This run uses the ASAP7 PDK with modified .lib files. The gates' delay, capacitance and power values were changed, so the results differ from those of the original ASAP7. The other PDK files (.lef, .gds, wire RC) are unchanged.

==> config.mk <==
export PLATFORM = asap7
export DESIGN_NAME = pll_reconfig_ctrl
export DESIGN_NICKNAME = d
export VERILOG_FILES = /design/src/rtl/pll_reconfig_ctrl_pkg.sv /design/src/rtl/pll_reconfig_ctrl_lock_filter.sv /design/src/rtl/pll_reconfig_ctrl.sv
export SDC_FILE = /design/constraint.sdc
export NUM_CORES = 1
export LEC_CHECK = 0
export BC_NLDM_LIB_FILES = /design/modified/asap7sc7p5t_AO_RVT_FF_nldm_211120.lib /design/modified/asap7sc7p5t_INVBUF_RVT_FF_nldm_220122.lib /design/modified/asap7sc7p5t_OA_RVT_FF_nldm_211120.lib /design/modified/asap7sc7p5t_SIMPLE_RVT_FF_nldm_211120.lib /design/modified/asap7sc7p5t_SEQ_RVT_FF_nldm_220123.lib
export CAP_MARGIN = 20
export CORE_ASPECT_RATIO = 1.75
export CORE_UTILIZATION = 50
export CORNER = BC
export CTS_CLUSTER_SIZE = 16
export DETAILED_ROUTE_END_ITERATION = 8
export DONT_BUFFER_PORTS = 1
export PLACE_DENSITY = 0.71
export SYNTH_ARGS = -nofsm -noshare
export SYNTH_HDL_FRONTEND = slang
export SYNTH_HIERARCHICAL = 1
export SYNTH_MINIMUM_KEEP_SIZE = 0
export SYNTH_SLANG_ARGS = --single-unit
export TNS_END_PERCENT = 50
==> constraint.sdc <==
# times in ps, capacitances in fF
create_clock -name clk -period 416 [get_ports clk]
set_input_delay 124.8 -clock clk [delete_from_list [all_inputs] [get_ports clk]]
set_output_delay 124.8 -clock clk [all_outputs]
set_load 1 [all_outputs]
==> src/rtl/pll_reconfig_ctrl_pkg.sv <==
// Shared types and constants for the PLL reconfiguration controller.
package pll_ctrl_pkg;

  localparam int PLL_DIV_W    = 7;
  localparam int PLL_MAX_OUT  = 7;
  localparam int RELOCK_CNT_W = 8;

  typedef enum logic [2:0] {
    ASSERT_RST,
    WAIT_LOCK,
    RELEASE,
    RUN,
    ERROR
  } pll_state_e;

  // Saturating increment for the lock-loss event counter
  function automatic logic [RELOCK_CNT_W-1:0] relock_inc(input logic [RELOCK_CNT_W-1:0] v);
    return (v == '1) ? v : v + 1'b1;
  endfunction

endpackage

==> src/rtl/pll_reconfig_ctrl_lock_filter.sv <==
// PLL LOCK synchroniser and debounce: 2-FF sync followed by a saturating
// run-length counter; lock_ok once LOCK_FILT consecutive synced-high cycles seen.
module pll_lock_filter #(
  parameter int LOCK_FILT = 16
) (
  input  logic clk,
  input  logic rst_n,
  input  logic pll_lock,
  output logic lock_sync,
  output logic lock_ok
);

  localparam int CNT_W = $clog2(LOCK_FILT + 1);

  logic             r_meta;
  logic             r_sync;
  logic [CNT_W-1:0] r_cnt;

  // Synchronise raw LOCK and count consecutive high cycles, saturating
  always_ff @(posedge clk or negedge rst_n) begin
    if (!rst_n) begin
      r_meta <= 1'b0;
      r_sync <= 1'b0;
      r_cnt  <= '0;
    end else begin
      r_meta <= pll_lock;
      r_sync <= r_meta;
      if (!r_sync)
        r_cnt <= '0;
      else if (r_cnt != CNT_W'(LOCK_FILT))
        r_cnt <= r_cnt + 1'b1;
    end
  end

  assign lock_sync = r_sync;
  assign lock_ok   = (r_cnt == CNT_W'(LOCK_FILT));

endmodule

==> src/rtl/pll_reconfig_ctrl.sv <==
// Run-time controller for a Gowin PLL with dynamic output dividers: drives
// ODSEL/RESET, filters LOCK, accepts divider sets over valid/ready and
// sequences per-domain resets.
// Optional feature macro PLL_AUTO_RELOCK_EN: lock loss in RUN restarts the
// PLL with the current dividers instead of parking in ERROR.
module pll_reconfig_ctrl
  import pll_ctrl_pkg::*;
#(
  parameter int NUM_OUT   = 2,
  parameter int DIV_W     = PLL_DIV_W,
  parameter logic [NUM_OUT-1:0][DIV_W-1:0] DEF_DIV = {7'd14, 7'd70},
  parameter int RST_HOLD  = 8,
  parameter int LOCK_FILT = 16,
  parameter int LOCK_TMO  = 65535,
  parameter int MAX_RETRY = 3,
  parameter int REL_GAP   = 4
) (
  input  logic                     clk,
  input  logic                     rst_n,
  input  logic                     cfg_valid,
  output logic                     cfg_ready,
  input  logic [NUM_OUT*DIV_W-1:0] cfg_div,
  output logic                     pll_reset,
  output logic [NUM_OUT*DIV_W-1:0] pll_odsel,
  input  logic                     pll_lock,
  output logic [NUM_OUT-1:0]       domain_rst_n,
  output logic                     locked,
  output logic                     err,
  output logic [RELOCK_CNT_W-1:0]  relock_cnt
);

  localparam int REL_SPAN = REL_GAP * (NUM_OUT - 1);
  localparam int CNT_MAX  = (LOCK_TMO > RST_HOLD)
                          ? ((LOCK_TMO > REL_SPAN) ? LOCK_TMO : REL_SPAN)
                          : ((RST_HOLD > REL_SPAN) ? RST_HOLD : REL_SPAN);
  localparam int CNT_W    = $clog2(CNT_MAX + 1);
  localparam int RTY_W    = $clog2(MAX_RETRY + 1);

  pll_state_e                    r_state;
  logic [CNT_W-1:0]              r_cnt;
  logic [RTY_W-1:0]              r_retry;
  logic                          r_pll_reset;
  logic [NUM_OUT-1:0][DIV_W-1:0] r_odsel;
  logic [NUM_OUT-1:0]            r_dom;
  logic                          r_cfg_ready;
  logic                          r_locked;
  logic                          r_err;
  logic [RELOCK_CNT_W-1:0]       r_relock;

  logic                          w_lock_sync;
  logic                          w_lock_ok;
  logic                          w_accept;
  logic [NUM_OUT-1:0][DIV_W-1:0] w_cfg_div;

  pll_lock_filter #(
    .LOCK_FILT (LOCK_FILT)
  ) u_lock_filter (
    .clk       (clk),
    .rst_n     (rst_n),
    .pll_lock  (pll_lock),
    .lock_sync (w_lock_sync),
    .lock_ok   (w_lock_ok)
  );

  assign w_accept = cfg_valid && r_cfg_ready && (r_state == RUN || r_state == ERROR);

  // Unpack requested dividers, forcing a zero divider up to 1
  always_comb begin
    w_cfg_div = '0;
    for (int unsigned i = 0; i < NUM_OUT; i++) begin
      w_cfg_div[i] = (cfg_div[i*DIV_W +: DIV_W] == '0) ? DIV_W'(1) : cfg_div[i*DIV_W +: DIV_W];
    end
  end

  // Control FSM: reset hold, lock wait with retries, staged domain release, run
  always_ff @(posedge clk or negedge rst_n) begin
    if (!rst_n) begin
      r_state     <= ASSERT_RST;
      r_cnt       <= '0;
      r_retry     <= '0;
      r_pll_reset <= 1'b1;
      r_odsel     <= DEF_DIV;
      r_dom       <= '0;
      r_cfg_ready <= 1'b0;
      r_locked    <= 1'b0;
      r_err       <= 1'b0;
      r_relock    <= '0;
    end else if (w_accept) begin
      // Accept takes priority over a coincident lock loss, so relock_cnt is untouched
      r_state     <= ASSERT_RST;
      r_cnt       <= '0;
      r_retry     <= '0;
      r_pll_reset <= 1'b1;
      r_odsel     <= w_cfg_div;
      r_dom       <= '0;
      r_cfg_ready <= 1'b0;
      r_locked    <= 1'b0;
      r_err       <= 1'b0;
    end else begin
      case (r_state)
        ASSERT_RST: begin
          if (r_cnt == CNT_W'(RST_HOLD - 1)) begin
            r_state     <= WAIT_LOCK;
            r_pll_reset <= 1'b0;
            r_cnt       <= '0;
          end else begin
            r_cnt <= r_cnt + 1'b1;
          end
        end
        WAIT_LOCK: begin
          if (w_lock_ok) begin
            r_state <= RELEASE;
            r_retry <= '0;
            r_cnt   <= '0;
          end else if (r_cnt == CNT_W'(LOCK_TMO - 1)) begin
            r_cnt       <= '0;
            r_retry     <= r_retry + 1'b1;
            r_pll_reset <= 1'b1;
            if (r_retry == RTY_W'(MAX_RETRY - 1)) begin
              r_state     <= ERROR;
              r_err       <= 1'b1;
              r_cfg_ready <= 1'b1;
            end else begin
              r_state <= ASSERT_RST;
            end
          end else begin
            r_cnt <= r_cnt + 1'b1;
          end
        end
        RELEASE: begin
          if (!w_lock_sync) begin
            r_state     <= ASSERT_RST;
            r_pll_reset <= 1'b1;
            r_dom       <= '0;
            r_cnt       <= '0;
          end else begin
            for (int unsigned i = 0; i < NUM_OUT; i++) begin
              if (r_cnt == CNT_W'(REL_GAP * i))
                r_dom[i] <= 1'b1;
            end
            if (r_cnt == CNT_W'(REL_SPAN)) begin
              r_state     <= RUN;
              r_locked    <= 1'b1;
              r_cfg_ready <= 1'b1;
              r_cnt       <= '0;
            end else begin
              r_cnt <= r_cnt + 1'b1;
            end
          end
        end
        RUN: begin
          if (!w_lock_sync) begin
            r_dom       <= '0;
            r_locked    <= 1'b0;
            r_relock    <= relock_inc(r_relock);
            r_pll_reset <= 1'b1;
            r_cnt       <= '0;
`ifdef PLL_AUTO_RELOCK_EN
            r_state     <= ASSERT_RST;
            r_cfg_ready <= 1'b0;
`else
            r_state     <= ERROR;
            r_err       <= 1'b1;
`endif
          end
        end
        ERROR: begin
          r_pll_reset <= 1'b1;
          r_dom       <= '0;
        end
        default: begin
          r_state     <= ASSERT_RST;
          r_pll_reset <= 1'b1;
          r_cnt       <= '0;
        end
      endcase
    end
  end

  assign cfg_ready    = r_cfg_ready;
  assign pll_reset    = r_pll_reset;
  assign pll_odsel    = r_odsel;
  assign domain_rst_n = r_dom;
  assign locked       = r_locked;
  assign err          = r_err;
  assign relock_cnt   = r_relock;

endmodule

==> asap7_excerpts/config.mk <==
# From asap7/config.mk (excerpt)
# A value set with ?= is a default, which the design's own settings replace.
export DONT_USE_CELLS          = *x1p*_ASAP7* *xp*_ASAP7*
export DONT_USE_CELLS          += SDF* ICG*
export IO_PLACER_H             ?= M4
export IO_PLACER_V             ?= M5
export MIN_ROUTING_LAYER       ?= M2
export MIN_CLK_ROUTING_LAYER   ?= M4
export MAX_ROUTING_LAYER       ?= M7
==> asap7_excerpts/tech.lef <==
# From asap7/lef/asap7_tech_1x_201209.lef (excerpt)
LAYER M2
  TYPE ROUTING ;
  DIRECTION HORIZONTAL ;
  WIDTH 0.018 ;
  PITCH 0.045 0.036 ;
END M2
LAYER M3
  TYPE ROUTING ;
  DIRECTION VERTICAL ;
  PITCH 0.036 ;
  WIDTH 0.018 ;
END M3
LAYER M4
  TYPE ROUTING ;
  DIRECTION HORIZONTAL ;
  PITCH 0.048 ;
  WIDTH 0.024 ;
END M4
LAYER M5
  TYPE ROUTING ;
  DIRECTION VERTICAL ;
  PITCH 0.048 ;
  WIDTH 0.024 ;
END M5
LAYER M6
  TYPE ROUTING ;
  DIRECTION HORIZONTAL ;
  PITCH 0.064 ;
  WIDTH 0.032 ;
END M6
LAYER M7
  TYPE ROUTING ;
  DIRECTION VERTICAL ;
  PITCH 0.064 ;
  WIDTH 0.032 ;
  TYPE ROUTING ;
  DIRECTION VERTICAL ;
END M7
# From asap7/lef/asap7sc7p5t_28_R_1x_220121a.lef (excerpt)
SITE asap7sc7p5t
  CLASS CORE ;
  SIZE 0.054 BY 0.270 ;
END asap7sc7p5t
==> asap7_excerpts/setRC.tcl <==
# From asap7/setRC.tcl (excerpt)
# Resistance in kohm and capacitance in fF, per um of wire. Final timing uses extracted values instead.
set_layer_rc -layer M2 -resistance 4.62311E-02 -capacitance 1.84542E-01
set_layer_rc -layer M3 -resistance 3.63251E-02 -capacitance 1.53955E-01
set_layer_rc -layer M4 -resistance 2.03083E-02 -capacitance 1.89434E-01
set_layer_rc -layer M5 -resistance 1.93005E-02 -capacitance 1.71593E-01
set_layer_rc -layer M6 -resistance 1.18619E-02 -capacitance 1.76146E-01
set_layer_rc -layer M7 -resistance 1.25311E-02 -capacitance 1.47030E-01
set_wire_rc -signal -resistance 3.23151E-02 -capacitance 1.73323E-01
set_wire_rc -clock -resistance 5.13971E-02 -capacitance 1.44549E-01
==> asap7_excerpts/modified/cells.lib <==
/* modified .lib: these are not the original PDK's values */
/* An excerpt, not the whole library; the values are the modified ones that the flow read. Cells:
   for some kinds of gate, the type with the most instances after synthesis of the first run. Some
   cells of the worst setup path after synthesis of the first run are included. Some of that path's
   arcs have their delay table, with only the index points near the path's slews and loads. Where
   several tables fit an arc's edges, the slowest sets its delay; tables that set no delay on this
   path are left out. The other tables are samples, cut to their first index points. Units and
   nominal conditions, the same in each file, are given once. Other cells, attributes and tables are
   omitted. */
/* /design/modified/asap7sc7p5t_AO_RVT_FF_nldm_211120.lib (modified) */
library (asap7sc7p5t_AO_RVT_FF_nldm_211120) {
  delay_model : table_lookup;
  capacitive_load_unit (1,ff);
  leakage_power_unit : "1pW";
  time_unit : "1ps";
  voltage_unit : "1V";
  nom_voltage : 0.77;
  lu_table_template (delay_template_7x7_x1) {
    variable_1 : input_net_transition;
    variable_2 : total_output_net_capacitance;
  }
  cell (AO21x1_ASAP7_75t_R) {
    area : 0.08748;
    leakage_power () {
      value : 65.6121;
    }
    pin (Y) {
      direction : output;
      function : "(A1 * A2) + (B)";
      timing () {
        related_pin : "A1";
        timing_sense : positive_unate;
        timing_type : combinational;
        cell_rise (delay_template_7x7_x1) {
          index_1 ("5, 10");
          index_2 ("0.72, 1.44, 2.88");
          values ( \
            "14.8897, 17.6365, 22.5565", \
            "15.9499, 18.7012, 23.6146" \
          );
        }
      }
    }
    pin (A1) {
      direction : input;
      capacitance : 0.638608;
      rise_capacitance : 0.638608;
      fall_capacitance : 0.629945;
    }
    pin (A2) {
      direction : input;
      capacitance : 0.653198;
      rise_capacitance : 0.653198;
      fall_capacitance : 0.653021;
    }
    pin (B) {
      direction : input;
      capacitance : 0.653497;
      rise_capacitance : 0.645623;
      fall_capacitance : 0.653497;
    }
  }
}
/* /design/modified/asap7sc7p5t_INVBUF_RVT_FF_nldm_220122.lib (modified) */
library (asap7sc7p5t_INVBUF_RVT_FF_nldm_211120) {
  lu_table_template (delay_template_7x7_x1) {
    variable_1 : input_net_transition;
    variable_2 : total_output_net_capacitance;
  }
  power_lut_template (power_template_7x7_x1) {
    variable_1 : input_transition_time;
    variable_2 : total_output_net_capacitance;
  }
  cell (BUFx2_ASAP7_75t_R) {
    area : 0.0729;
    leakage_power () {
      value : 41.7497;
    }
    pin (Y) {
      direction : output;
      function : "A";
      timing () {
        related_pin : "A";
        timing_sense : positive_unate;
        timing_type : combinational;
        cell_fall (delay_template_7x7_x1) {
          index_1 ("10, 20");
          index_2 ("2.88, 5.76, 11.52");
          values ( \
            "18.9696, 23.1344, 30.7683", \
            "22.4173, 26.5851, 34.1726" \
          );
        }
      }
    }
    pin (A) {
      direction : input;
      capacitance : 0.461634;
      rise_capacitance : 0.461634;
      fall_capacitance : 0.461365;
    }
  }
  cell (INVx1_ASAP7_75t_R) {
    area : 0.04374;
    leakage_power () {
      value : 20.222;
    }
    pin (Y) {
      direction : output;
      function : "!A";
      timing () {
        related_pin : "A";
        timing_sense : negative_unate;
        timing_type : combinational;
        cell_rise (delay_template_7x7_x1) {
          index_1 ("5, 10, 20");
          index_2 ("0.72, 1.44, 2.88");
          values ( \
            "4.53029, 6.25288, 9.62597", \
            "5.8195, 7.71972, 11.0776", \
            "7.64398, 10.168, 14.1454" \
          );
        }
      }
      internal_power () {
        related_pin : "A";
        rise_power (power_template_7x7_x1) {
          index_1 ("5, 10");
          index_2 ("0.72, 1.44");
          values ( \
            "0.126452, 0.130234", \
            "0.121752, 0.124028" \
          );
        }
      }
    }
    pin (A) {
      direction : input;
      capacitance : 0.738413;
      rise_capacitance : 0.738372;
      fall_capacitance : 0.738413;
    }
  }
}
/* /design/modified/asap7sc7p5t_OA_RVT_FF_nldm_211120.lib (modified) */
library (asap7sc7p5t_OA_RVT_FF_nldm_211120) {
  lu_table_template (delay_template_7x7_x1) {
    variable_1 : input_net_transition;
    variable_2 : total_output_net_capacitance;
  }
  cell (OA21x2_ASAP7_75t_R) {
    area : 0.10206;
    leakage_power () {
      value : 47.3572;
    }
    pin (Y) {
      direction : output;
      function : "(A1 * B) + (A2 * B)";
      timing () {
        related_pin : "B";
        timing_sense : positive_unate;
        timing_type : combinational;
        when : "(A1 * !A2)";
        cell_fall (delay_template_7x7_x1) {
          index_1 ("10, 20");
          index_2 ("2.88, 5.76");
          values ( \
            "12.3769, 15.2129", \
            "14.7511, 17.6053" \
          );
        }
      }
    }
    pin (A1) {
      direction : input;
      capacitance : 0.599806;
      rise_capacitance : 0.591816;
      fall_capacitance : 0.599806;
    }
    pin (A2) {
      direction : input;
      capacitance : 0.629035;
      rise_capacitance : 0.629035;
      fall_capacitance : 0.628968;
    }
    pin (B) {
      direction : input;
      capacitance : 0.617231;
      rise_capacitance : 0.617231;
      fall_capacitance : 0.610374;
    }
  }
}
/* /design/modified/asap7sc7p5t_SIMPLE_RVT_FF_nldm_211120.lib (modified) */
library (asap7sc7p5t_SIMPLE_RVT_FF_nldm_250407) {
  lu_table_template (delay_template_7x7) {
    variable_1 : input_net_transition;
    variable_2 : total_output_net_capacitance;
  }
  power_lut_template (power_template_7x7) {
    variable_1 : input_transition_time;
    variable_2 : total_output_net_capacitance;
  }
  cell (AND2x2_ASAP7_75t_R) {
    area : 0.08748;
    cell_leakage_power : 66.7143;
    leakage_power () {
      value : 66.7143;
    }
    pin (Y) {
      direction : output;
      function : "(A * B)";
      internal_power () {
        related_pin : "B";
        rise_power (power_template_7x7) {
          index_1 ("5, 10, 20");
          index_2 ("1.44, 2.88");
          values ( \
            "0.421556, 0.435633", \
            "0.415182, 0.427487", \
            "0.40716, 0.414771" \
          );
        }
      }
    }
    pin (A) {
      direction : input;
      capacitance : 0.548561;
      rise_capacitance : 0.548561;
      fall_capacitance : 0.537609;
    }
    pin (B) {
      direction : input;
      capacitance : 0.559701;
      rise_capacitance : 0.558855;
      fall_capacitance : 0.559701;
    }
  }
  cell (AND3x1_ASAP7_75t_R) {
    area : 0.08748;
    pin (Y) {
      direction : output;
      function : "(A * B * C)";
      timing () {
        related_pin : "C";
        timing_sense : positive_unate;
        timing_type : combinational;
        cell_rise (delay_template_7x7) {
          index_1 ("10, 20, 40");
          index_2 ("0.72, 1.44");
          values ( \
            "11.2165, 12.8547", \
            "11.9716, 13.6153", \
            "13.0597, 14.7493" \
          );
        }
      }
    }
    pin (A) {
      direction : input;
      capacitance : 0.633722;
      rise_capacitance : 0.632849;
      fall_capacitance : 0.633722;
    }
    pin (B) {
      direction : input;
      capacitance : 0.594074;
      rise_capacitance : 0.594074;
      fall_capacitance : 0.583238;
    }
    pin (C) {
      direction : input;
      capacitance : 0.626054;
      rise_capacitance : 0.626054;
      fall_capacitance : 0.614474;
    }
  }
  cell (NAND2x1_ASAP7_75t_R) {
    area : 0.08748;
    cell_leakage_power : 35.0509;
    leakage_power () {
      value : 35.0509;
    }
    pin (Y) {
      direction : output;
      function : "(!A) + (!B)";
      timing () {
        related_pin : "B";
        timing_sense : negative_unate;
        timing_type : combinational;
        cell_rise (delay_template_7x7) {
          index_1 ("5, 10, 20");
          index_2 ("0.72, 1.44, 2.88");
          values ( \
            "5.60665, 7.48088, 11.0495", \
            "7.02348, 8.92475, 12.5012", \
            "9.04158, 11.556, 15.5383" \
          );
        }
      }
    }
    pin (A) {
      direction : input;
      capacitance : 1.15451;
      rise_capacitance : 1.15451;
      fall_capacitance : 1.11848;
    }
    pin (B) {
      direction : input;
      capacitance : 1.15619;
      rise_capacitance : 1.15447;
      fall_capacitance : 1.15619;
    }
  }
  cell (NOR2x1_ASAP7_75t_R) {
    area : 0.08748;
    cell_leakage_power : 36.6983;
    leakage_power () {
      value : 36.6983;
    }
    pin (Y) {
      direction : output;
      function : "(!A * !B)";
      timing () {
        related_pin : "A";
        timing_sense : negative_unate;
        timing_type : combinational;
        cell_rise (delay_template_7x7) {
          index_1 ("5, 10, 20");
          index_2 ("0.72, 1.44, 2.88");
          values ( \
            "5.07968, 6.49394, 9.26006", \
            "5.9921, 7.4515, 10.2315", \
            "7.16759, 8.9076, 11.9966" \
          );
        }
      }
    }
    pin (A) {
      direction : input;
      capacitance : 1.02407;
      rise_capacitance : 0.989585;
      fall_capacitance : 1.02407;
    }
    pin (B) {
      direction : input;
      capacitance : 1.03794;
      rise_capacitance : 1.03794;
      fall_capacitance : 1.0361;
    }
  }
  cell (OR3x1_ASAP7_75t_R) {
    area : 0.08748;
    cell_leakage_power : 53.877;
    leakage_power () {
      value : 53.877;
    }
    pin (Y) {
      direction : output;
      function : "(A) + (B) + (C)";
    }
    pin (A) {
      direction : input;
      capacitance : 0.692917;
      rise_capacitance : 0.692917;
      fall_capacitance : 0.691615;
    }
    pin (B) {
      direction : input;
      capacitance : 0.649978;
      rise_capacitance : 0.637548;
      fall_capacitance : 0.649978;
    }
    pin (C) {
      direction : input;
      capacitance : 0.685044;
      rise_capacitance : 0.671153;
      fall_capacitance : 0.685044;
    }
  }
  cell (OR5x1_ASAP7_75t_R) {
    area : 0.11664;
    pin (Y) {
      direction : output;
      function : "(A) + (B) + (C) + (D) + (E)";
      timing () {
        related_pin : "D";
        timing_sense : positive_unate;
        timing_type : combinational;
        cell_fall (delay_template_7x7) {
          index_1 ("10, 20");
          index_2 ("1.44, 2.88");
          values ( \
            "29.5053, 33.8261", \
            "30.894, 35.2124" \
          );
        }
      }
    }
    pin (A) {
      direction : input;
      capacitance : 0.60138;
      rise_capacitance : 0.60138;
      fall_capacitance : 0.599362;
    }
    pin (B) {
      direction : input;
      capacitance : 0.553827;
      rise_capacitance : 0.541749;
      fall_capacitance : 0.553827;
    }
    pin (C) {
      direction : input;
      capacitance : 0.551702;
      rise_capacitance : 0.539039;
      fall_capacitance : 0.551702;
    }
    pin (D) {
      direction : input;
      capacitance : 0.552133;
      rise_capacitance : 0.538485;
      fall_capacitance : 0.552133;
    }
    pin (E) {
      direction : input;
      capacitance : 0.595348;
      rise_capacitance : 0.580831;
      fall_capacitance : 0.595348;
    }
  }
  cell (TIEHIx1_ASAP7_75t_R) {
    area : 0.04374;
    cell_leakage_power : 0.432423;
    leakage_power () {
      value : 0.432423;
    }
    pin (H) {
      direction : output;
      function : "1";
    }
  }
  cell (XNOR2x2_ASAP7_75t_R) {
    area : 0.16038;
    cell_leakage_power : 75.6389;
    leakage_power () {
      value : 75.6389;
    }
    pin (Y) {
      direction : output;
      function : "(A * B) + (!A * !B)";
      timing () {
        related_pin : "A";
        timing_sense : non_unate;
        timing_type : combinational;
        cell_rise (delay_template_7x7) {
          index_1 ("5, 10");
          index_2 ("1.44, 2.88");
          values ( \
            "21.9794, 24.3829", \
            "23.2041, 25.6133" \
          );
        }
      }
    }
    pin (A) {
      direction : input;
      capacitance : 1.04977;
      rise_capacitance : 1.04356;
      fall_capacitance : 1.04977;
    }
    pin (B) {
      direction : input;
      capacitance : 0.98391;
      rise_capacitance : 0.98391;
      fall_capacitance : 0.89067;
    }
  }
}
/* /design/modified/asap7sc7p5t_SEQ_RVT_FF_nldm_220123.lib (modified) */
library (asap7sc7p5t_SEQ_RVT_FF_nldm_220123) {
  lu_table_template (delay_template_7x7) {
    variable_1 : input_net_transition;
    variable_2 : total_output_net_capacitance;
  }
  power_lut_template (passive_power_template_7x1) {
    variable_1 : input_transition_time;
  }
  cell (DFFASRHQNx1_ASAP7_75t_R) {
    area : 0.37908;
    leakage_power () {
      value : 120.123;
    }
    pin (QN) {
      direction : output;
      function : "IQN";
      timing () {
        related_pin : "CLK";
        timing_sense : non_unate;
        timing_type : rising_edge;
        cell_rise (delay_template_7x7) {
          index_1 ("5, 10, 20");
          index_2 ("0.72, 1.44, 2.88");
          values ( \
            "24.383, 26.714, 30.5616", \
            "25.3829, 27.7207, 31.57", \
            "27.1701, 29.5081, 33.3571" \
          );
        }
      }
    }
    pin (CLK) {
      direction : input;
      capacitance : 0.367301;
      rise_capacitance : 0.367301;
      fall_capacitance : 0.367159;
      internal_power () {
        when : "(!D * !RESETN * !SETN * !QN)";
        rise_power (passive_power_template_7x1) {
          index_1 ("5, 10");
          values ( \
            "0.25422, 0.250542" \
          );
        }
      }
    }
    pin (D) {
      direction : input;
      capacitance : 0.455103;
      rise_capacitance : 0.455103;
      fall_capacitance : 0.452973;
    }
    pin (RESETN) {
      direction : input;
      capacitance : 0.586124;
      rise_capacitance : 0.586124;
      fall_capacitance : 0.584221;
    }
    pin (SETN) {
      direction : input;
      capacitance : 0.850056;
      rise_capacitance : 0.84834;
      fall_capacitance : 0.850056;
    }
    ff (IQN,IQNN) {
      clear : "!SETN";
      clocked_on : "CLK";
      next_state : "!D";
      preset : "!RESETN";
    }
  }
}
The following results are with the modified .lib, not the original.
; Cells and area after synthesis of the first run, for the excerpt's cell types
[synth_cells_by_type]
columns = cell_type, count, area_um2
row1 = DFFASRHQNx1, 56, 21.228
row2 = INVx1, 50, 2.187
row3 = AND2x2, 26, 2.274
row4 = AND3x1, 23, 2.012
row5 = AO21x1, 21, 1.837
row6 = OR3x1, 21, 1.837
row7 = NAND2x1, 17, 1.487
row8 = BUFx2, 12, 0.875
row9 = OA21x2, 10, 1.021
row10 = OR5x1, 6, 0.700
row11 = NOR2x1, 6, 0.525
row12 = XNOR2x2, 3, 0.481
row13 = TIEHIx1, 2, 0.087
row14 = types not in the excerpt (28), 73, 8.748
row15 = all cells, 326, 45.300

; Cell delays on the worst setup path before layout of the first run
; Ideal clock, no wire load.
[synth_path_start]
path_kind = input -> register
port_arrival_ps = 124.8
[synth_path_arcs]
columns = cell_type, pins, edge_in_out, input_transition_ps, load_cap_fF, cell_delay_ps, out_arrival_ps
row1 = NAND2x1, B -> Y, rise -> fall, 0.0, 2.28, 6.2, 131.0
row2 = OA21x2, B -> Y, fall -> fall, 12.9, 5.14, 15.3, 146.3
row3 = BUFx2, A -> Y, fall -> fall, 13.0, 5.84, 24.3, 170.5
row4 = OR5x1, D -> Y, fall -> fall, 19.3, 1.74, 31.7, 202.2
row5 = NAND2x1, B -> Y, fall -> rise, 14.2, 0.63, 7.6, 209.8
row6 = AND3x1, C -> Y, rise -> rise, 10.6, 0.46, 10.7, 220.5
[synth_capture]
arrival_time_ps = 220.5
required_ps = 406.4
path_slack_ps = 186.0

The following results are with the modified .lib, not the original.
==> flow_metrics.tcl, run 1 <==
set metrics [dict create \
    outcome "finished clean" \
    dr_wl_m3_um 441 \
    vdd_drop_max_mv 1.799 \
    worstPathMaxFanout 21 \
    grt_pass1_vias 2811 \
    arrival_ps 279 \
    io_pins 46 \
    die_w_um 9.195 \
    synth_area_leader_cell "DFFASRHQNx1" \
    switchingPower_uw 61.83 \
    synth_top_area_share_pct 46.86 \
    portBuffers 0 \
    rr_startpoint "r_state[0]$_DFFE_PN0P_" \
    nFillCells 502 \
    ys_seq_area_share_pct 46.86 \
    grt.overflow.total 0 \
    start_util_pct 51.17 \
    rsz0062_at_grt "false" \
    hold_path.class "register to register" \
    die_h_um 14.59 \
    hold_start "u_lock_filter/r_meta$_DFF_PN0_" \
    synth_cell_types 41 \
    power.share.clock_pct 48.7 \
    synth-seq-cells 56 \
    viasPerCell 6.300 \
    synthArstFlopShare_pct 100.0 \
    drc 0 \
    die_area_um2 134.2 \
    finalMaxSlewViolations 0 \
    ant_nets 0 \
    power.density_mw_per_mm2 4085 \
    min_to "u_lock_filter/lock_sync$_DFF_PN0_" \
    critPathKind "register to register" \
    final-hold-violation-count 0 \
    timing.reg2reg.setup_slack_ps 176 \
    setup_violations 0 \
    clock.fmax_mhz 4173 \
    drt_first_pass_iters 3 \
    rr_endpoint "err$_DFFE_PN0P_" \
    grt_max_degree 57 \
    htree_levels 2 \
    mappedNetlistArea_um2 45.30 \
    synthCells 326 \
    min_path_cells 1 \
    combPwrFrac_pct 3.5 \
    grt.total_usage_pct 7.284 \
    yosys_warnings 33 \
    whs_ps 20.97 \
    cts_resized 0 \
    drive_above_1_share_pct 16.85 \
    period_needed_ps 239.6 \
    startpoint_type "register" \
    drtIter0Drc 34 \
    m4_length_um 44 \
    grt_first_pass_wirelength_um 1276 \
    cp.required_ps 455 \
    insertion_delay_ps 48 \
    cts_tree "built" \
    intPower_uw 140.8 \
    setup-tns-final_ps 0 \
    ff2ff_path_depth 6 \
    leakage_uw 0.01611 \
    root_buffer "BUFx4" \
    routed_wl_um 769 \
    worst_setup_path_end_kind "register" \
    clkSinkCount 56 \
    seq_power_share_pct 47.8 \
    syn_to_final_growth_pct 9.495 \
    core-area_um2 88.53 \
    cts_setup_buffers 0 \
    gp_congestion 0.5447 \
    cts_inserted_buffers 5 \
    clk_path_buf_depth 2 \
    synthFlopType "DFFASRHQNx1" \
    wire_per_inst_um 1.672 \
    slew_headroom_pct 56.14 \
    sw_frac_of_total_pct 30.51 \
    hpwlAfterDp_um 580 \
    final.setup_skew_ps 3.624 \
    cts_hold_buf 0 \
    tightest_slew_ps 140.3 \
    synth_area_leaders "DFFASRHQNx1, AND2x2, INVx1, AND3x1, AO21x1" \
    power_uw 202.6 \
    nNetsFinal 385 \
    rows 46 \
    fin_crit_sh_pct 57.60 \
    path_clk_slew_ps 22 \
    drt-m2-wl_um 247 \
    routed-via-count 2898 \
    syn-mean-instance-area_um2 0.1390 \
    antenna_cells 0 \
    maxCapViolations 0 \
]
per-layer routing:
metal	GRT usage [%]	vias up	part of all wire [%]
M1	-	1115	-
M2	13.35	1625	32
M3	17.35	123	57
M4	1.560	35	5.7
M5	2.870	0	4.7
M6	0	0	0
M7	0	-	0
worst max-delay path: stages (launching register included):
cell and delay [ps]:
DFFASRHQNx1 43, INVx1 20, OR3x1 27, AO21x1 72
AO32x1 50, OA21x2 14, NOR2x1 4
synth_stat cells (all sizes together) (2+ instances only):
cell type / instances
AOI21: 7
OR4: 12
OAI22: 3
OA21: 10
AO22: 2
DFFASRHQN: 56
AO32: 3
AND3: 23
AND4: 8
AND2: 27
NOR2: 6
NAND2: 17
INV: 51
OR5: 6
OR2: 6
OAI21: 6
AO21: 23
BUF: 20
XNOR2: 5
TIEHI: 2
AND5: 3
NOR3: 2
OR3: 22
registers in the layout, summed over array words and instances (netlist names):
signal and count:
cfg_ready 1, domain_rst_n 2, err 1, locked 1
pll_odsel 14, pll_reset 1, r_cnt 16, r_retry 2
r_state 3, relock_cnt 8, u_lock_filter/lock_sync 1, u_lock_filter/r_cnt 5
u_lock_filter/r_meta 1
power by group through the flow:
| stage | clock network, uW | registers (uW) | logic (uW) |
|---|---|---|---|
| after floorplan | 0 | 99.6 | 7.45 |
| after global placement | 0 | 100 | 6.74 |
| after detailed placement | 0 | 100 | 6.77 |
| after CTS | 101 | 97.0 | 6.80 |
| after global routing | 105 | 97.1 | 7.72 |
| final | 98.7 | 97.0 | 7.01 |
cells in the final DEF (no fill, tap or decap), types with 2 or more instances in the layout:
cell / Yosys / final
NOR2x1: 6 / 6
AOI21x1: 7 / 7
OA21x2: 10 / 10
AO21x1: 21 / 21
INVx1: 50 / 50
AO22x1: 2 / 2
OAI21x1: 6 / 6
OAI22x1: 3 / 3
NOR3x1: 2 / 2
AND2x2: 26 / 26
AND4x1: 8 / 8
OR2x2: 3 / 3
XNOR2x1: 2 / 2
OR4x1: 11 / 11
AO21x2: 2 / 2
OR5x1: 6 / 6
OR3x1: 21 / 21
AND5x1: 3 / 3
TIEHIx1: 2 / 56
BUFx4: 0 / 5
OR2x4: 2 / 2
NAND2x1: 17 / 17
DFFASRHQNx1: 56 / 56
AO32x1: 3 / 3
XNOR2x2: 3 / 3
AND3x1: 23 / 23
worst max path at each step:
stage	start	end	slack, ps	cells past startpoint
finish	r_state[0]$_DFFE_PN0P_	err$_DFFE_PN0P_	176	6
global route	r_state[0]$_DFFE_PN0P_	err$_DFFE_PN0P_	168	6
CTS	r_state[0]$_DFFE_PN0P_	err$_DFFE_PN0P_	176	6
detailed placement	cfg_valid	err$_DFFE_PN0P_	135	5
global placement	cfg_valid	err$_DFFE_PN0P_	137	5
floorplan	cfg_valid	r_cnt[7]$_DFFE_PN0P_	186	6
stage by stage:
| step | util [%] | instances | instance area (um2) | worst slack [ps] |
|---|---|---|---|---|
| 2_1_floorplan | - | 380 | 47.66 | 186.0 |
| 3_3_place_gp | 54.73 | 452 | 48.45 | 137.1 |
| 3_5_place_dp | 54.73 | 452 | 48.45 | 135.2 |
| 4_1_cts | 56.03 | 460 | 49.60 | 176.1 |
| 5_1_grt | 56.03 | 460 | 49.60 | 168.2 |
| 6_report | 56.03 | 460 | 49.60 | 176.4 |
kinds of logic (layout without fill, tap and decap cells):
group,after synthesis,in the layout,synth area share [%]
buffers and inverters,71,59,9.141
AND/OR/NAND/NOR,133,133,27.90
flip-flops,56,56,46.86
XOR/XNOR,6,6,2.189
other,2,56,0.1931
AO/OA/AOI/OAI,58,58,13.71
cell type report:
cell class | instances | area (um2) | area share (%)
Tie cell | 56 | 2.449 | 4.938
Clock inverter | 1 | 0.08748 | 0.1764
Multi-Input combinational cell | 197 | 19.84 | 40.01
Inverter | 51 | 2.245 | 4.527
Clock buffer | 7 | 1.064 | 2.146
Sequential cell | 56 | 21.23 | 42.80
Tap cell | 92 | 2.683 | 5.409
No activity file was read; power rests on OpenSTA's default activity.
==> run 2, diff against run 1 <==
--- a/config.mk
+++ b/config.mk
@@ -5,6 +5,7 @@
 export SDC_FILE = /design/constraint.sdc
 export NUM_CORES = 1
 export LEC_CHECK = 0
+export ABC_AREA = 1
 export BC_NLDM_LIB_FILES = /design/modified/asap7sc7p5t_AO_RVT_FF_nldm_211120.lib /design/modified/asap7sc7p5t_INVBUF_RVT_FF_nldm_220122.lib /design/modified/asap7sc7p5t_OA_RVT_FF_nldm_211120.lib /design/modified/asap7sc7p5t_SIMPLE_RVT_FF_nldm_211120.lib /design/modified/asap7sc7p5t_SEQ_RVT_FF_nldm_220123.lib
 export CAP_MARGIN = 20
 export CORE_ASPECT_RATIO = 1.75
@@ -13,7 +14,7 @@
 export CTS_CLUSTER_SIZE = 16
 export DETAILED_ROUTE_END_ITERATION = 8
 export DONT_BUFFER_PORTS = 1
-export PLACE_DENSITY = 0.71
+export PLACE_DENSITY = 0.73
 export SYNTH_ARGS = -nofsm -noshare
 export SYNTH_HDL_FRONTEND = slang
 export SYNTH_HIERARCHICAL = 1
==> constraint.sdc (replaced) <==
# times in ps, capacitances in fF
create_clock -name clk -period 190 [get_ports clk]
set_input_delay 57 -clock clk [delete_from_list [all_inputs] [get_ports clk]]
set_output_delay 57 -clock clk [all_outputs]
set_load 1 [all_outputs]
The following results are with the modified .lib, not the original.
==> run 2 against run 1 <==
- via count up 7.7%
- worst hold slack worse by 8.4 ps
- setup slack worse by 150 ps
- sequential share of layout area down 4.9 points
- non-clock buffer count up 4
- clock skew down 0.95 ps
==> flow_metrics.tcl, run 2 <==
set metrics [dict create \
    outcome "finished clean" \
    synth_common_cells "INVx1, DFFASRHQNx1, NOR2x1" \
    dr_wl_m3_um 519 \
    cp.required_ps 228 \
    largest_register_ffs 16 \
    synthCells 390 \
    tightest_slew_ps 167.5 \
    grt_pass1_vias 3080 \
    core-area_um2 101.4 \
    portBuffers 0 \
    setup_violations 0 \
    drt_first_pass_iters 3 \
    routed-via-count 3122 \
    die_w_um 9.699 \
    syn_to_final_growth_pct 8.037 \
    drtIter0Drc 40 \
    startpoint_type "register" \
    yosysMostFrequentCell "INVx1" \
    hold_path.class "input pin to register" \
    min_path_cells 1 \
    gp_congestion 0.5428 \
    drt-m2-wl_um 261 \
    cts_tree "built" \
    clk_path_buf_depth 2 \
    leakage_uw 0.01651 \
    io_pins 46 \
    grt_max_degree 57 \
    rr_startpoint "r_state[1]$_DFFE_PN0P_" \
    final-hold-violation-count 0 \
    fin_crit_sh_pct 87.41 \
    rr_endpoint "pll_odsel[9]$_DFFE_PN1P_" \
    timing.reg2reg.setup_slack_ps 24 \
    insertion_delay_ps 47 \
    layout_common_cells "INVx1, DFFASRHQNx1, TIEHIx1" \
    post_dp_cell_area_um2 55.27 \
    nNetsFinal 457 \
    ff2ff_path_depth 6 \
    synthArstFlopShare_pct 100.0 \
    synth_cell_types 31 \
    hold_start "pll_lock" \
    routed_wl_um 862 \
    slew_headroom_pct 47.65 \
    rows 49 \
    cp-startpoint "r_state[1]$_DFFE_PN0P_" \
    die_area_um2 150.1 \
    cts_inserted_buffers 5 \
    power_uw 1481 \
    final.setup_skew_ps 2.673 \
    vdd_drop_max_mv 6.724 \
    die_h_um 15.47 \
    clkSinkCount 56 \
    start_util_pct 51.14 \
    grt.total_usage_pct 7.221 \
    worst_setup_path_end_kind "register" \
    ant_nets 0 \
    wire_per_inst_um 1.605 \
    finalMaxSlewViolations 0 \
    drc 0 \
    critPathKind "register to register" \
    hpwlAfterDp_um 694.1 \
    setup-tns-final_ps 0 \
    largest_register "r_cnt" \
    synth_area_leader_cell "DFFASRHQNx1" \
    path_clk_slew_ps 20 \
    power.density_mw_per_mm2 26420 \
    grt.overflow.total 0 \
    grt_first_pass_wirelength_um 1413 \
    worstPathMaxFanout 18 \
    synth_top_area_share_pct 40.92 \
    htree_levels 2 \
    clock.fmax_mhz 6021 \
    mappedNetlistArea_um2 51.88 \
    m4_length_um 52 \
    root_buffer "BUFx4" \
    synth_area_leaders "DFFASRHQNx1, NOR2x1, OAI21x1, AND2x2, INVx1" \
    yosys_warnings 33 \
    nFillCells 552 \
    synthFlopType "DFFASRHQNx1" \
    antenna_cells 0 \
    synth-seq-cells 56 \
    layout.cells.most_common "INVx1" \
    fin_area_um2 56.05 \
    syn-mean-instance-area_um2 0.1330 \
    maxCapViolations 0 \
    period_needed_ps 166.1 \
    viasPerCell 5.814 \
    ys_seq_area_share_pct 40.92 \
    rsz0062_at_grt "false" \
    arrival_ps 204 \
    drive_above_1_share_pct 19.82 \
    min_to "u_lock_filter/r_meta$_DFF_PN0_" \
]
-- run 2: cell types whose count changed after synthesis, moves of 6 or more --
cell     before  now
AND2x2       26   35
BUFx2        12    1
INVx1        50   68
INVx2         1    7
NAND2x1      17   27
NOR2x1        6   42
NOR2x2        0    9
OAI21x1       6   31
OAI22x1       3    9
OR3x1        21    1
OR4x1        11    0
OR5x1         6    0
XOR2x2        1   12
-- run 2: cells by family (layout without fill, tap and decap cells) --
family,after synthesis,after routing,synth area share [%]
AO/OA/AOI/OAI,72,72,15.32
buffers and inverters,91,86,10.48
XOR/XNOR,15,15,4.666
other,2,56,0.1686
AND/OR/NAND/NOR,154,154,28.44
flip-flops,56,56,40.92
-- run 2: power by group --
| group | switching (uW) | leakage (uW) | internal [uW] | total (uW) |
|---|---|---|---|---|
| Sequential | 94.2 | 0.00383 | 405 | 499 |
| Combinational | 535 | 0.0125 | 293 | 828 |
| Clock | 111 | 0.000223 | 43.3 | 154 |
-- run 2: cell type report --
class | instances | area (um2) | area share [%]
well taps | 98 | 2.858 | 5.099
flip-flops and latches | 56 | 21.23 | 37.88
multi-input cells | 241 | 25.12 | 44.82
repair buffers | 4 | 0.3791 | 0.6764
clock buffers | 5 | 0.5103 | 0.9105
inverters | 75 | 3.383 | 6.035
tie cells | 56 | 2.449 | 4.370
clock inverters | 2 | 0.1166 | 0.2081
-- run 2: worst max path at each step --
stage,depth (start not counted),slack (ps),endpoint
4_1_cts,6,25,pll_odsel[9]$_DFFE_PN1P_
6_report,6,24,pll_odsel[9]$_DFFE_PN1P_
2_1_floorplan,8,44,r_state[0]$_DFFE_PN0P_
5_1_grt,6,18,pll_odsel[8]$_DFFE_PN1P_
3_3_place_gp,8,28,r_state[0]$_DFFE_PN0P_
3_5_place_dp,8,27,r_state[0]$_DFFE_PN0P_
-- run 2: layer usage --
layer	vias to the layer above	track usage, %	part of all wire, %
M1	1242	-	-
M2	1742	12.43	30
M3	107	18.00	60
M4	31	1.674	6.0
M5	0	2.416	3.4
M6	0	0	0
M7	-	0	0
-- run 2: through the flow --
step	instances	setup slack, ps	util [%]	hold WS (ps)
4_1_cts	536	24.64	55.17	0.03825
5_1_grt	537	18.29	55.25	10.18
3_3_place_gp	528	27.99	54.48	21.00
3_5_place_dp	528	27.13	54.48	20.86
2_1_floorplan	444	44.01	-	20.62
6_report	537	23.92	55.25	12.58
-- run 2: critical path, cell delays in order (launching register included) --
cell and delay [ps]:
DFFASRHQNx1 38, INVx1 12, AND3x1 19, OAI21x1 23, BUFx3 38, NOR2x1 9
AO21x1 14
-- run 2: timing repair --
item | 4_1_cts | 5_1_grt
hold buffers | 1 | 1
setup buffers | 0 | 0
resized for setup | 0 | 0
endpoints found under the hold margin | 56 | 1
==> run 3, diff against run 2 <==
--- a/config.mk
+++ b/config.mk
@@ -11,10 +11,10 @@
 export CORE_ASPECT_RATIO = 1.75
 export CORE_UTILIZATION = 50
 export CORNER = BC
-export CTS_CLUSTER_SIZE = 16
+export CTS_CLUSTER_SIZE = 20
 export DETAILED_ROUTE_END_ITERATION = 8
 export DONT_BUFFER_PORTS = 1
-export PLACE_DENSITY = 0.73
+export PLACE_DENSITY = 0.71
 export SYNTH_ARGS = -nofsm -noshare
 export SYNTH_HDL_FRONTEND = slang
 export SYNTH_HIERARCHICAL = 1
==> constraint.sdc (replaced) <==
# times in ps, capacitances in fF
create_clock -name clk -period 175 [get_ports clk]
set_input_delay 52.5 -clock clk [delete_from_list [all_inputs] [get_ports clk]]
set_output_delay 52.5 -clock clk [all_outputs]
set_load 1 [all_outputs]
The following results are with the modified .lib, not the original.
==> run 3 against run 2 <==
- highest routed layer unchanged
- core utilization rose by 0.36 points
- worst hold slack got worse by 4.0 ps
- cell area rose by 0.65%
- critical path depth rose by 2
==> flow_metrics.tcl, run 3 (same netlist as run 2, synthesis figures left out) <==
set metrics [dict create \
    outcome "finished clean" \
    worst_setup_path_end_kind "register" \
    switchingPower_uw 798.4 \
    core-area_um2 101.4 \
    fin_area_um2 56.41 \
    root_buffer "BUFx4" \
    power.share.clock_pct 12.0 \
    cp-startpoint "r_state[0]$_DFFE_PN0P_" \
    grt_pass1_vias 3136 \
    stdcell_count 540 \
    clock.fmax_mhz 6384 \
    cts_tree "built" \
    final.setup_skew_ps 2.363 \
    grt_max_degree 57 \
    syn_to_final_growth_pct 8.740 \
    dr_wl_m3_um 517 \
    combPwrFrac_pct 54.9 \
    gp_congestion 0.5571 \
    layout.cells.most_common "INVx1" \
    ant_nets 0 \
    drt_first_pass_iters 2 \
    drt-m2-wl_um 252 \
    slew_headroom_pct 48.87 \
    power_uw 1630 \
    clk_path_buf_depth 2 \
    path_clk_slew_ps 20 \
    sw_frac_of_total_pct 48.97 \
    tightest_slew_ps 163.6 \
    power.density_mw_per_mm2 28900 \
    start_util_pct 51.14 \
    routed_wl_um 856 \
    hpwlAfterDp_um 694.7 \
    clkSinkCount 56 \
    portBuffers 0 \
    rr_endpoint "r_state[1]$_DFFE_PN0P_" \
    htree_levels 2 \
    rsz0062_at_grt "false" \
    insertion_delay_ps 46 \
    largest_register_ffs 16 \
    maxCapViolations 0 \
    routed-via-count 3129 \
    cts_setup_buffers 0 \
    crit_end "r_state[1]$_DFFE_PN0P_" \
    drc 0 \
    layout_common_cells "INVx1, DFFASRHQNx1, TIEHIx1" \
    io_pins 46 \
    seq_power_share_pct 33.1 \
    cts_hold_buf 2 \
    drive_above_1_share_pct 20.36 \
    fin_crit_sh_pct 89.51 \
    period_needed_ps 156.6 \
    drtIter0Drc 52 \
    cts_resized 0 \
    multi_input_area_um2 25.12 \
    hold_path.class "input pin to register" \
    cts_inserted_buffers 5 \
    worstPathMaxFanout 11 \
    viasPerCell 5.794 \
    rr_startpoint "r_state[0]$_DFFE_PN0P_" \
    finalMaxSlewViolations 0 \
    antenna_cells 0 \
    die_h_um 15.47 \
    leakage_uw 0.01666 \
    min_path_cells 1 \
    worstPathCellList "INVx1, AND3x1, AND3x2, NOR2x2, INVx1, NOR3x1, NOR2x1, NOR2x1" \
    register_area_um2 21.23 \
    vdd_drop_max_mv 6.407 \
    grt.overflow.total 0 \
    m4_length_um 49 \
    intPower_uw 831.8 \
    max_stage_delay_ps 36 \
    largest_register "r_cnt" \
    post_dp_cell_area_um2 55.39 \
    critPathKind "register to register" \
    setup_violations 0 \
    timing.reg2reg.setup_slack_ps 18 \
    ff2ff_path_depth 8 \
    wire_per_inst_um 1.585 \
    arrival_ps 200 \
    cp.required_ps 219 \
    nNetsFinal 459 \
    dp_cells 530 \
    critPathSlowestCell "DFFASRHQNx1" \
    grt.total_usage_pct 7.225 \
    die_area_um2 150.1 \
    die_w_um 9.699 \
    nFillCells 537 \
    setup-tns-final_ps 0 \
    grt_first_pass_wirelength_um 1412 \
    startpoint_type "register" \
    rows 49 \
    final-hold-violation-count 0 \
]
## run 3: cell types whose count changed in the layout (fill, tap and decap cells not counted), sizes merged
cell	before	now
BUF	9	13
INV	77	76
## run 3: power groups by stage
stage | clock network [uW] | logic, uW | registers, uW
floorplan | 0 | 866 | 530
global placement | 0 | 880 | 548
detailed placement | 0 | 891 | 551
CTS | 201 | 902 | 542
global route | 212 | 948 | 549
finish | 196 | 894 | 540
## run 3: layout make-up
type | instances | area share [%]
multi-input combinational | 241 | 44.53
tie | 56 | 4.342
clock buffer | 7 | 1.447
timing repair buffer | 6 | 0.8788
tap | 98 | 5.066
clock inverter | 1 | 0.1034
inverter | 75 | 5.996
sequential | 56 | 37.63
## run 3: worst min-delay path by stage
| stage | endpoint | start | slack (ps) |
|---|---|---|---|
| floorplan | u_lock_filter/lock_sync$_DFF_PN0_ | u_lock_filter/r_meta$_DFF_PN0_ | 21 |
| global placement | u_lock_filter/lock_sync$_DFF_PN0_ | u_lock_filter/r_meta$_DFF_PN0_ | 21 |
| detailed placement | u_lock_filter/lock_sync$_DFF_PN0_ | u_lock_filter/r_meta$_DFF_PN0_ | 21 |
| CTS | u_lock_filter/r_meta$_DFF_PN0_ | pll_lock | 7 |
| global route | u_lock_filter/r_meta$_DFF_PN0_ | pll_lock | 5 |
| finish | u_lock_filter/r_meta$_DFF_PN0_ | pll_lock | 9 |
## run 3: metal layers
layer,track usage [%],share of wire (%)
M2,11.96,29
M3,18.10,60
M4,1.674,5.7
M5,2.796,4.2
M6,0,0
M7,0,0
## run 3: metrics by stage
step | hold WS, ps | setup slack (ps) | util, %
after detailed placement | 21.28 | 18.56 | 54.60
after floorplan | 20.62 | 33.51 | -
after global placement | 21.33 | 21.40 | 54.60
after global routing | 5.473 | 11.72 | 55.61
after CTS | 7.332 | 19.29 | 55.61
final | 8.607 | 18.36 | 55.61
## run 3: worst max-delay path, delay by kind of cell, from the launching register on
| kind | cells | cell delay (ps) |
|---|---|---|
| and+or+nand+nor | 6 | 86 |
| buffers and inverters | 2 | 27 |
| DFF | 1 | 36 |
